==> src/rtl/ram_req_ctrl.sv <==
// Request sequencer in front of the RAM array: one request at a time, fixed-length strobe, one-cycle response.
// Optional parity (macro RAM_REQ_CTRL_PARITY_EN): mem_wpar on writes, rsp_perr on reads.
module ram_req_ctrl #(
  parameter int ADDR_W   = 16,
  parameter int DATA_W   = 8,
  parameter int WAIT_CYC = 2
) (
  input  logic              clk,
  input  logic              reset,
  input  logic              req_valid,
  output logic              req_ready,
  input  logic              req_we,
  input  logic [ADDR_W-1:0] req_addr,
  input  logic [DATA_W-1:0] req_wdata,
  output logic              rsp_valid,
  output logic              rsp_we,
  output logic [DATA_W-1:0] rsp_rdata,
  output logic [ADDR_W-1:0] mem_addr,
  output logic [DATA_W-1:0] mem_wdata,
  output logic              mem_we,
  output logic              mem_re,
  input  logic [DATA_W-1:0] mem_rdata,
  output logic              busy
`ifdef RAM_REQ_CTRL_PARITY_EN
  ,
  output logic              mem_wpar,
  input  logic              mem_rpar,
  output logic              rsp_perr
`endif
);

  // state  | meaning
  // IDLE   | ready for a request
  // ACCESS | strobe held on the array, counter runs down to 0
  // RESP   | one-cycle response pulse
  typedef enum logic [1:0] {
    S_IDLE   = 2'd0,
    S_ACCESS = 2'd1,
    S_RESP   = 2'd2
  } state_t;

  localparam logic [3:0] WAIT_LD = 4'(WAIT_CYC);

  state_t     state;
  state_t     state_nxt;
  logic [3:0] cnt;
  logic       op;
  logic       accept;
  logic       done;

  always_ff @(posedge clk or posedge reset) begin
    if (reset) state <= S_IDLE;
    else       state <= state_nxt;
  end

  always_comb begin
    state_nxt = state;
    accept    = 1'b0;
    done      = 1'b0;
    case (state)
      S_IDLE: begin
        if (req_valid) begin
          accept    = 1'b1;
          state_nxt = S_ACCESS;
        end
      end
      S_ACCESS: begin
        if (cnt == 4'd0) begin
          done      = 1'b1;
          state_nxt = S_RESP;
        end
      end
      S_RESP:  state_nxt = S_IDLE;
      default: state_nxt = S_IDLE;
    endcase
  end

  // Strobes are flops so they toggle only on ACCESS entry and exit.
  always_ff @(posedge clk or posedge reset) begin
    if (reset) begin
      cnt       <= 4'd0;
      op        <= 1'b0;
      mem_addr  <= '0;
      mem_wdata <= '0;
      mem_we    <= 1'b0;
      mem_re    <= 1'b0;
      rsp_we    <= 1'b0;
      rsp_rdata <= '0;
    end else if (accept) begin
      mem_addr  <= req_addr;
      mem_wdata <= req_wdata;
      op        <= req_we;
      cnt       <= WAIT_LD;
      mem_we    <= req_we;
      mem_re    <= !req_we;
    end else if (state == S_ACCESS) begin
      if (done) begin
        mem_we    <= 1'b0;
        mem_re    <= 1'b0;
        rsp_we    <= op;
        rsp_rdata <= op ? '0 : mem_rdata;
      end else begin
        cnt <= cnt - 4'd1;
      end
    end
  end

`ifdef RAM_REQ_CTRL_PARITY_EN
  always_ff @(posedge clk or posedge reset) begin
    if (reset) begin
      mem_wpar <= 1'b0;
      rsp_perr <= 1'b0;
    end else if (accept) begin
      mem_wpar <= ^req_wdata;
    end else if (done) begin
      rsp_perr <= !op && ((^mem_rdata) != mem_rpar);
    end
  end
`endif

  assign req_ready = (state == S_IDLE);
  assign busy      = (state != S_IDLE);
  assign rsp_valid = (state == S_RESP);

endmodule
==> config.mk <==
export PLATFORM = ihp-sg13g2
export DESIGN_NAME = ram_req_ctrl
export DESIGN_NICKNAME = d
export VERILOG_FILES = /design/src/rtl/ram_req_ctrl.sv
export SDC_FILE = /design/constraint.sdc
export NUM_CORES = 1
export LEC_CHECK = 0
export BUFFER_PORTS_ARGS = -buffer_cell sg13g2_buf_2
export CELL_PAD_IN_SITES_DETAIL_PLACEMENT = 1
export CELL_PAD_IN_SITES_GLOBAL_PLACEMENT = 2
export CORE_MARGIN = 20
export CORE_UTILIZATION = 34
export DETAILED_ROUTE_END_ITERATION = 7
export GPL_ROUTABILITY_DRIVEN = 0
export PLACE_DENSITY_LB_ADDON = 0.1
export SYNTH_ARGS = -nofsm -noshare
export SYNTH_HDL_FRONTEND = slang
export SYNTH_SLANG_ARGS = --single-unit
==> constraint.sdc <==
create_clock -name clk -period 1.36 [get_ports clk]
set_clock_uncertainty 0.05 [all_clocks]
set_input_delay 0.272 -clock clk [delete_from_list [all_inputs] [get_ports clk]]
set_output_delay 0.272 -clock clk [all_outputs]
set_load 0.01 [all_outputs]
## After elaboration in Yosys (flattened, before gate mapping)

Index checks and enable logic that the tools add are counted.

| word-level totals | value |
|---|---|
| input port bits | 36 |
| output and inout bits | 38 |
| word-level logic and storage cells | 41 |
| register bits after elaboration | 42 |

| operators by class | value |
|---|---|
| bitwise logic cells | 1 |
| reductions and logical operators | 10 |
| multiplexer cells | 15 |
| equality and inequality tests | 5 |
| $add $sub $neg | 1 |

Operator list:

| operator | count |
|---|---|
| $mux 4 | 3 |
| $mux 1 | 8 |
| $mux 8 | 1 |
| $ne 2x2->1 const B | 3 |
| $reduce_and 2->1 | 3 |
| $reduce_bool 2->1 | 3 |
| $logic_not 4->1 | 1 |
| $mux 2 | 2 |
| $pmux 2 s2 | 1 |
| $sub 4x1->4 const B | 1 |
| $reduce_and 3->1 | 1 |
| $eq 2x1->1 const B | 1 |
| $eq 2x2->1 const B | 1 |
| $logic_not 2->1 | 1 |
| $logic_not 1->1 | 1 |
| $not 1->1 | 1 |

## Logic depth before layout (Yosys ltp)

Gate-level depths: netlist of the first run.

| depth | value |
|---|---|
| depth in word-level cells | 6 |
| depth in mapped cells | 6 |
| gate-level depth less buffers | 4 |

## Worst setup path after synthesis of the first run

No wires, ideal clock.

| path | value |
|---|---|
| path type | register to register |
| start point | register state[1] |
| end point | register mem_addr[0] |
| required time | 1.192 ns |
| buffers on the path | 2 |
| slack | 0.349 ns |
| arrival time | 0.843 ns |
| clock period less this slack | 1.011 ns |
| library setup time | 0.118 ns |
| cell stages (with the launch flop) | 7 |
| cells stage by stage | dfrbpq_1 -> or2_1 -> buf_4 -> inv_8 -> nand2_2 -> buf_8 -> mux2_1 |

| between the ends | value |
|---|---|
| word-level cells in the longest chain between the ends | 2 |

RTL lines:

| element | line | RTL |
|---|---|---|
| from (decl) | 44 | `state_t state;` |
| from (signal assigned) | 53 | `else state <= state_nxt;` |
| $logic_not 2->1 | -- |  |
| named net req_ready | 11 | `output logic req_ready,` |
| $mux 1 | 60 | `case (state)` |
| to (signal assigned) | 90 | `mem_addr <= req_addr;` |
| to (decl) | 18 | `output logic [ADDR_W-1:0] mem_addr,` |

The timed path passes the listed nets, and every way through them passes these cells.
A chain may end at the register's enable or synchronous reset.

## Final worst setup path of the first run

| path | value |
|---|---|
| start point | register cnt[2] |
| end point | register rsp_rdata[0] |

| between the ends | value |
|---|---|
| word-level cells in the longest chain between the ends | 4 |

RTL lines:

| element | line | RTL |
|---|---|---|
| from (decl) | 46 | `logic [3:0] cnt;` |
| from (signal assigned) | 103 | `cnt <= cnt - 4'd1;` |
| $logic_not 4->1 | 68 | `if (cnt == 4'd0) begin` |
| $mux 1 | 68 |  |
| $mux 1 | 60 |  |
| $reduce_and 3->1 (no source line) | -- |  |
| to (signal assigned) | 101 | `rsp_rdata <= op ? '0 : mem_rdata;` |
| to (decl) | 17 | `output logic [DATA_W-1:0] rsp_rdata,` |

Every way passes these cells.

==> reports/qor.yml, run 1 <==
status:
  outcome: "complete, no violations"
worst_setup_path:
  worstSetupPathType: "reg2reg"
  crit_start: "cnt[2]"
  crit_path_top_delay_cell: "nor4_2"
  cp.buffers_inverters: 1
  cp.required_ns: 1.41
  worst_r2r_path_depth: 4
  crit_path_max_incr_delay_ns: 0.28
  regToRegSetupSlack_ns: 0.11
  crit_chain: "or2_1, nor4_2, buf_1, mux2_1"
  r2r_start: "cnt[2]"
  end_kind: "register"
  crit_family: "simple AND/OR/NAND/NOR gates"
  crit_arrival_ns: 1.30
  start_kind: "register"
  rr_endpoint: "rsp_rdata[0]"
  crit_fanout: 6
run:
  drv_cap: 0
finish:
  nets: 253
  fillCellCount: 580
  syn2layout_area_growth_pct: 27.1
  diodes: 0
  drive_above_1_share: 0.425
  fin_cells: 221
  final_cell_area_um2: 4040
grt:
  antenna_found_initial: 0
  grtUsageTotal: 0.0488
  grt.overflow.total: 0
  grt_first_pass_wirelength_um: 9670
  first_global_vias: 1385
  grt_max_degree: 9
sta:
  setup_viol: 0
  finalSetupTns_ns: 0
  worstMarginPinSlew_ns: 0.307
  relSlewSlack: 0.877
  rsz0062_at_grt: "false"
  fmax_ghz: 0.800
  finalHoldViolCount: 0
  drv_fanout: 0
  finalCritPeriodShare: 0.919
  final_max_slew_viol_count: 0
  layout_min_cycle_time_ns: 1.25
logic_synthesis:
  synth-seq-area-share: 0.647
  avgSynthCellArea_um2: 25.7
  synth_cells: 124
  synth_seq_cells: 42
  synth_xor_area_frac: 0
  syn_area_um2: 3180
  synth_comb_area_leader: "multiplexers"
  synth_cell_types: 23
  synth.net_count: 160
  synth_simple_gate_area_share: 0.0918
  synth-compound-area-share: 0.0319
  synth_mux_area_frac: 0.189
  yosys_warnings: 1
placed_design:
  port_buffers: 73
  placed_area_um2: 3880
  dpl.cell_count: 206
  hpwl_um: 5310
die:
  die-area_um2: 18700
  fp.dieH_um: 137
  core_area_um2: 8750
  rows: 24
  ios: 74
  nWellTaps: 0
  die_w_um: 137
  start_util: 0.363
clock_tree:
  cts_buffers: 9
  ctsHoldBuffers: 0
  cts_root_buf: "buf_4"
  cts_buffer_depth: 2
  cts.sinks: 42
  clkLatencyLatePin_ns: 0.22
  cts_max_level: 3
  cts_tree: "done"
  cts.reportedPaths.clkPinSlew_ns: 0.05
detailed_routing:
  wl_per_cell_um: 30.2
  vias: 1240
  drc_errors: 0
  routed_wirelength_um: 6680
  ant_nets: 0
  viasPerCell: 5.61
  detail_route.iter0.violations: 31
  firstDrtPassIters: 4
worst_hold_path:
  hold_path_depth: 2
  min-delay-path-class: "in2reg"
  hold-path-endpoint: "mem_addr[8]"
  hold_start: "req_addr[8]"
power_and_ir_drop:
  power.density_nw_per_um2: 1120
  leakage_nw: 301
  vdd_drop_max_mv: 4.91
power by group:
part / internal, mW / switching (mW)
Sequential: 2.44 / 0.189
Clock: 0.257 / 0.293
Combinational: 0.769 / 0.595
cells in the mapped netlist:
cell type  count  area (um^2)
or2_1          3         27.2
buf_4          1         14.5
or4_1          1         14.5
nor2_1         3         21.8
o21ai_1       10         90.7
nand2b_2       1         14.5
nand3b_1       1         12.7
nor2b_1       10         90.7
nor4_2         1         21.8
mux2_1        31          562
inv_8          1         18.1
or2_2          1         10.9
nor3_1         3         27.2
nand2_2        1         10.9
inv_1          3         16.3
a22oi_1        1         10.8
buf_8          3         70.8
nand3_1        2         18.1
dfrbpq_1      42         2060
nand2_1        1         7.26
or3_2          1         14.5
buf_1          1         7.26
mux2_2         2         39.9
worst max path at each step:
| stage | to | slack, ns | depth (start not counted) |
|---|---|---|---|
| after CTS | rsp_rdata[0] | 0.08 | 4 |
| after global routing | rsp_rdata[0] | 0.01 | 4 |
| after detailed placement | rsp_rdata[0] | 0.09 | 4 |
| after global placement | rsp_rdata[1] | 0.17 | 4 |
| after floorplan | cnt[0] | 0.1 | 1 |
| final | rsp_rdata[0] | 0.11 | 4 |
cells by family (layout without fill, tap and decap cells):
kind of cell,count (synthesis),count (layout)
AO/OA/AOI/OAI,11,11
buffers and inverters,9,106
flip-flops,42,42
multiplexers,33,33
AND/OR/NAND/NOR,29,29
placed cells by master, fill, tap and decap left out:
cell type / synthesis / final
buf_2: 0 / 75
dfrbpq_1: 42 / 42
mux2_1: 31 / 31
o21ai_1: 10 / 10
nor2b_1: 10 / 10
buf_4: 1 / 10
buf_1: 1 / 10
inv_1: 3 / 9
or2_1: 3 / 3
nor3_1: 3 / 3
nor2_1: 3 / 3
nand3_1: 2 / 2
mux2_2: 2 / 2
inv_8: 1 / 1
nand2_2: 1 / 1
nand2_1: 1 / 1
nand2b_2: 1 / 1
nor4_2: 1 / 1
nand3b_1: 1 / 1
or2_2: 1 / 1
or3_2: 1 / 1
or4_1: 1 / 1
a22oi_1: 1 / 1
buf_8: 3 / 1
routing by layer:
metal   up-vias  wire length [um]  global-route usage
Metal5        -                 0                   0
Metal3        6              2940              0.0749
Metal1      658                 -                   -
Metal2      576              3720               0.126
Metal4        0                18                   0
through the flow:
stage / util / hold WS [ns] / setup WS (ns) / total power, mW
global route: 0.462 / 0.171 / 0.0136 / 4.78
finish: 0.462 / 0.190 / 0.111 / 4.55
detailed placement: 0.443 / 0.239 / 0.0866 / 4.06
global placement: 0.443 / 0.237 / 0.165 / 4.03
floorplan: - / 0.218 / 0.0980 / 3.49
CTS: 0.462 / 0.181 / 0.0821 / 4.62
worst reg2reg max path, stage delays in order (launching register included):
cell and delay, ns:
dfrbpq_1 0.22, or2_1 0.14, nor4_2 0.28, buf_1 0.24, mux2_1 0.20
final cells by class:
class,count,area (um^2),area share
multi-input combinational,73,996,0.246
sequential,42,2060,0.509
timing repair buffer,87,791,0.196
clock buffer,9,131,0.0323
clock inverter,6,32.7,0.00808
inverter,4,34.5,0.00853
what timing repair did:
action / CTS / global route
setup buffers: 0 / 0
setup endpoints to repair: 0 / 3
gates resized for setup: 0 / 0
registers in the layout, indices dropped and copies added (netlist names):
| register | cells |
|---|---|
| rsp_rdata | 8 |
| cnt | 4 |
| state | 2 |
| rsp_we | 1 |
| mem_we | 1 |
| mem_addr | 16 |
| mem_re | 1 |
| op | 1 |
| mem_wdata | 8 |
Note: power is estimated with default switching activity, not from simulation.
==> inputs of run 2 (changes only) <==
Settings changed: CORE_UTILIZATION 34 to 30.
Clock period 1.36 ns to 1.06 ns, I/O delays scaled along.
==> run 2 against run 1 <==
Register-to-register slack worse by 0.06 ns. Highest routed layer unchanged. Critical endpoint is now req_ready. Count of clock-buffer cells in the layout unchanged. Core utilization decreased by 3.4 points. Power increased by 38%. Via count increased by 2.7%. Flip-flop and latch count is the same. Global-route usage is 0.058 points higher. Sequential power grew 29%. Wire length grew 7.3%. Non-clock buffer count grew 13.
==> reports/qor.yml, run 2 (synthesis results as in run 1) <==
detailed_routing:
  firstDrtPassIters: 4  # unchanged
  wl_metal2_um: 4000  # +7.6%
  routed_wirelength_um: 7160  # +7.3%
  vias: 1274  # +2.7%
  viasPerCell: 5.44  # -3.0%
  ant_nets: 0  # unchanged
  dr_wl_metal3_um: 3140  # +6.8%
  detail_route.iter0.violations: 26  # -16%
  wl_per_cell_um: 30.6  # +1.3%
  drc_errors: 0  # unchanged
  wl_metal4_um: 26  # +44%
sta:
  drv_fanout: 0  # unchanged
  relSlewSlack: 0.906  # +0.0289
  setup_ws_ns: 0.0342  # -0.0765 ns
  fmax_ghz: 0.975
  finalCritPeriodShare: 0.968
  setup_viol: 0  # unchanged
  rsz0062_at_grt: "true"
  finalHoldViolCount: 0  # unchanged
  final_max_slew_viol_count: 0  # unchanged
  hold_ws_ns: 0.124  # -0.0663 ns
  layout_min_cycle_time_ns: 1.03
  finalSetupTns_ns: 0  # unchanged
  worstMarginPinSlew_ns: 0.235  # -0.0724 ns
grt:
  grt_first_pass_wirelength_um: 10500  # +9.1%
  antenna_found_initial: 0  # unchanged
  grt_max_degree: 9  # unchanged
  metal4_usage: 0  # unchanged
  grt_busiest_layer: "Metal2"
  first_global_vias: 1421  # +2.6%
  grtUsageTotal: 0.0494  # +0.000584
  grt.overflow.total: 0  # unchanged
  use_metal2: 0.129  # +0.00265
  globalRoutemetal3Util: 0.0750  # +0.000114
clock_tree:
  cts_buffers: 9  # unchanged
  cts_root_buf: "buf_4"
  cts.reportedPaths.clkPinSlew_ns: 0.05  # about the same
  cts_max_level: 3  # unchanged
  ctsHoldBuffers: 0  # unchanged
  cts_buffer_depth: 2  # unchanged
  clkLatencyLatePin_ns: 0.23  # about the same
  cts.sinks: 42  # unchanged
  cts_tree: "done"
worst_setup_path:
  regToRegSetupSlack_ns: 0.05  # -0.06 ns
  crit_arrival_ns: 0.76  # -0.54 ns
  start_kind: "register"
  rr_endpoint: "mem_wdata[7]"
  cp.required_ns: 0.80  # -0.61 ns
  crit_fanout: 5  # -1
  worstSetupPathType: "reg2out"
  end_kind: "output port"
  worst_r2r_path_depth: 7  # +3
  r2r_start: "state[0]"
worst_hold_path:
  min-delay-path-class: "in2reg"
  hold_path_depth: 2  # unchanged
  hold-path-endpoint: "mem_addr[8]"
  hold_start: "req_addr[8]"
die:
  fp.dieH_um: 143  # +4.6%
  die_w_um: 143  # +4.6%
  die-area_um2: 20400  # +9.3%
  start_util: 0.315  # -0.0483
  ios: 74  # unchanged
  rows: 26  # +8.3%
  nWellTaps: 0  # unchanged
  core_area_um2: 10100  # +15%
finish:
  syn2layout_area_growth_pct: 35.9
  final_cell_area_um2: 4320  # +7.0%
  drive_above_1_share: 0.453  # +0.0277
  reg.largest.list: "mem_addr x16, mem_wdata x8, rsp_rdata x8"
  diodes: 0  # unchanged
  fin_cells: 234  # +5.9%
  nets: 266  # +5.1%
  fillCellCount: 675  # +16%
  final_common_cell: "buf_2"
  post-route-util: 0.428  # -0.0336
  largest_reg_flops: 16  # unchanged
  layout_common_cells: "buf_2 (72), dfrbpq_1 (40), mux2_1 (31)"
  regMostFlops: "mem_addr"
power_and_ir_drop:
  p_seq_frac: 0.538  # -0.041
  leakage_nw: 372  # +23%
  switching_share: 0.235  # -0.00158
  p_int_mw: 4.80  # +38%
  pwr-share-clk: 0.111  # -0.010
  power.density_nw_per_um2: 1450  # +29%
  p_switching_mw: 1.48  # +37%
  total_power_mw: 6.27  # +38%
  vdd_drop_max_mv: 8.33  # +70%
  combPwrFrac: 0.350  # +0.050
run:
  drv_cap: 0  # unchanged
status:
  outcome: "complete, no violations"
placed_design:
  dpl.cell_count: 208  # +0.97%
  port_buffers: 73  # unchanged
  hpwl_um: 5700  # +7.3%
  dpl_worst_slack_ns: 0.0323  # -0.0544 ns
  placed_area_um2: 3930  # +1.3%
==> run 2: area by class of cell <==
cell class                 count  area, um^2  share of cell area
inverter                       4        36.3             0.00839
clock inverter                 6        32.7             0.00755
sequential                    42        2060               0.477
multi-input combinational     73         996               0.230
timing repair buffer         100        1070               0.247
clock buffer                   9         131              0.0302
==> run 2: worst max-delay path, cell delays in order (launching register included) <==
cell	delay [ns]
dfrbpq_2	0.19
or2_1	0.15
buf_8	0.10
inv_8	0.03
buf_8	0.06
==> run 2: worst max path at each step <==
stage | startpoint | endpoint | slack (ns) | depth (start not counted)
floorplan | state[1] | mem_addr[0] | 0.05 | 6
global placement | state[1] | mem_addr[13] | 0.08 | 5
detailed placement | state[0] | mem_wdata[7] | 0.03 | 5
CTS | state[1] | rsp_valid | 0.0006 | 3
global route | state[1] | req_ready | -0.03 | 4
finish | state[0] | req_ready | 0.03 | 4
==> run 2: layer usage <==
layer | vias up | part of all wire
Metal5 | - | 0
Metal3 | 3 | 0.44
Metal2 | 584 | 0.56
Metal1 | 687 | -
Metal4 | 0 | 0.0036
==> run 2: power groups by stage <==
| stage | Sequential [mW] | Combinational [mW] | Clock (mW) |
|---|---|---|---|
| 6_report | 3.38 | 2.20 | 0.699 |
| 5_1_grt | 3.44 | 2.40 | 0.797 |
| 4_1_cts | 3.39 | 1.96 | 0.731 |
| 3_5_place_dp | 3.41 | 1.91 | 0 |
| 3_3_place_gp | 3.39 | 1.86 | 0 |
| 2_1_floorplan | 3.49 | 0.986 | 0 |
==> run 2: what timing repair did <==
action,CTS,global route
setup endpoints to repair,2,29
setup buffers,1,10
gates resized for setup,5,13
pin swaps,1,1
==> inputs of run 3 (changes only) <==
Settings changed: RECOVER_POWER set to 50.
==> run 3 against run 2 <==
Hold slack improved by 0.0012 ns. Power decreased by 0.90%. Count of clock-buffer cells in the layout unchanged. Non-clock buffer count unchanged. First-iteration DRC count increased by 3.8%. Wire length decreased by 0.27%. Critical endpoint unchanged. Largest power group unchanged.
==> reports/qor.yml, run 3 (synthesis results as in run 1) <==
status:
  outcome: "complete, no violations"
die:
  ios: 74  # unchanged
  nWellTaps: 0  # unchanged
  start_util: 0.315  # unchanged
  die_w_um: 143  # unchanged
  fp.dieH_um: 143  # unchanged
  rows: 26  # unchanged
  core_area_um2: 10100  # unchanged
  die-area_um2: 20400  # unchanged
clock_tree:
  cts_buffers: 9  # unchanged
  cts_max_level: 3  # unchanged
  cts_buffer_depth: 2  # unchanged
  cts_root_buf: "buf_4"
  cts.sinks: 42  # unchanged
  cts.reportedPaths.clkPinSlew_ns: 0.05  # about the same
  cts_tree: "done"
  clkLatencyLatePin_ns: 0.23  # about the same
sta:
  finalCritPeriodShare: 0.966  # -0.00167
  relSlewSlack: 0.906  # about the same
  setup_viol: 0  # unchanged
  hold_ws_ns: 0.125  # +0.00116 ns
  worstMarginPinSlew_ns: 0.235  # +0.000173 ns
  drv_fanout: 0  # unchanged
  finalHoldViolCount: 0  # unchanged
  final_max_slew_viol_count: 0  # unchanged
  layout_min_cycle_time_ns: 1.02  # -0.00177 ns
  rsz0062_at_grt: "true"
  fmax_ghz: 0.977  # +0.17%
worst_hold_path:
  min-delay-path-class: "in2reg"
power_and_ir_drop:
  vdd_drop_max_mv: 8.71  # +4.5%
  total_power_mw: 6.22  # -0.90%
  power.density_nw_per_um2: 1450  # +0.23%
  leakage_nw: 372  # +0.26%
detailed_routing:
  firstDrtPassIters: 4  # unchanged
  drc_errors: 0  # unchanged
  vias: 1272  # -0.16%
  wl_per_cell_um: 30.5  # -0.27%
  detail_route.iter0.violations: 27  # +3.8%
  viasPerCell: 5.44  # -0.16%
  ant_nets: 0  # unchanged
  routed_wirelength_um: 7150  # -0.27%
grt:
  first_global_vias: 1421  # unchanged
  grt_max_degree: 9  # unchanged
  grt_first_pass_wirelength_um: 10500  # unchanged
  grt.overflow.total: 0  # unchanged
  antenna_found_initial: 0  # unchanged
  grtUsageTotal: 0.0494  # unchanged
run:
  drv_cap: 0  # unchanged
worst_setup_path:
  end_kind: "output port"
  worst_r2r_path_depth: 7  # unchanged
  start_kind: "register"
  crit_arrival_ns: 0.76  # about the same
  endpoint: "req_ready"
  r2r_start: "state[0]"
  rr_endpoint: "mem_addr[12]"
  regToRegSetupSlack_ns: 0.04  # about the same
  crit_start: "state[0]"
  worstSetupPathType: "reg2out"
  crit_fanout: 5  # unchanged
  cp.required_ns: 0.80  # about the same
finish:
  largest_reg_flops: 16  # unchanged
  layout_common_cells: "buf_2 (59), dfrbpq_1 (40), mux2_1 (31)"
  fin_cells: 234  # unchanged
  nets: 266  # unchanged
  final_common_cell: "buf_2"
  diodes: 0  # unchanged
  reg.largest.list: "mem_addr x16, mem_wdata x8, rsp_rdata x8"
  drive_above_1_share: 0.385  # -0.0684
  syn2layout_area_growth_pct: 34.4
  regMostFlops: "mem_addr"
placed_design:
  hpwl_um: 5700  # unchanged
  dpl.cell_count: 208  # unchanged
  port_buffers: 73  # unchanged
==> run 3: layer usage <==
metal / vias up / global-route usage / routed length [um]
Metal1: 687 / - / -
Metal4: 0 / 0 / 51
Metal3: 5 / 0.0750 / 3100
Metal2: 580 / 0.129 / 4000
Metal5: - / 0 / 0
==> run 3: worst min-delay path by stage <==
stage	start	to	slack [ns]	cells after the start
2_1_floorplan	cnt[0]	cnt[0]	0.22	2
3_3_place_gp	cnt[0]	cnt[0]	0.23	2
3_5_place_dp	mem_re	mem_re	0.25	2
4_1_cts	req_wdata[3]	mem_wdata[3]	0.11	2
5_1_grt	req_wdata[3]	mem_wdata[3]	0.09	2
6_report	req_wdata[2]	mem_wdata[2]	0.13	2
==> run 3: area by class of cell <==
cell class,instances,area (um^2)
fillers,679,5820
repair buffers,100,1020
clock inverters,6,32.7
clock buffers,9,131
multi-input cells,73,996
inverters,4,34.5
flip-flops and latches,42,2060
==> run 3: what timing repair did <==
item                       4_1_cts  5_1_grt
pin swaps                        1        1
resized for setup                5       13
hold buffers                     0        0
setup endpoints to repair        2       29
setup buffers                    1       10
==> run 3: report_power, final <==
| part | internal, mW | switching (mW) |
|---|---|---|
| Clock | 0.329 | 0.367 |
| Combinational | 1.28 | 0.873 |
| Sequential | 3.14 | 0.229 |
| Total | 4.75 | 1.47 |
==> run 3: per-stage QoR <==
step | area [um^2] | utilization | setup WS (ns) | TNS, ns
2_1_floorplan | 3180 | - | 0.0485 | 0
3_5_place_dp | 3930 | 0.389 | 0.0323 | 0
3_3_place_gp | 3930 | 0.389 | 0.0786 | 0
5_1_grt | 4270 | 0.423 | -0.0294 | -0.120
6_report | 4270 | 0.423 | 0.0359 | 0
4_1_cts | 4120 | 0.408 | 0.000614 | 0
==> run 3: critical path, cell delays in order, from the launching register on <==
cell	delay [ns]
dfrbpq_2	0.19
or2_1	0.15
buf_8	0.10
inv_8	0.03
buf_8	0.06
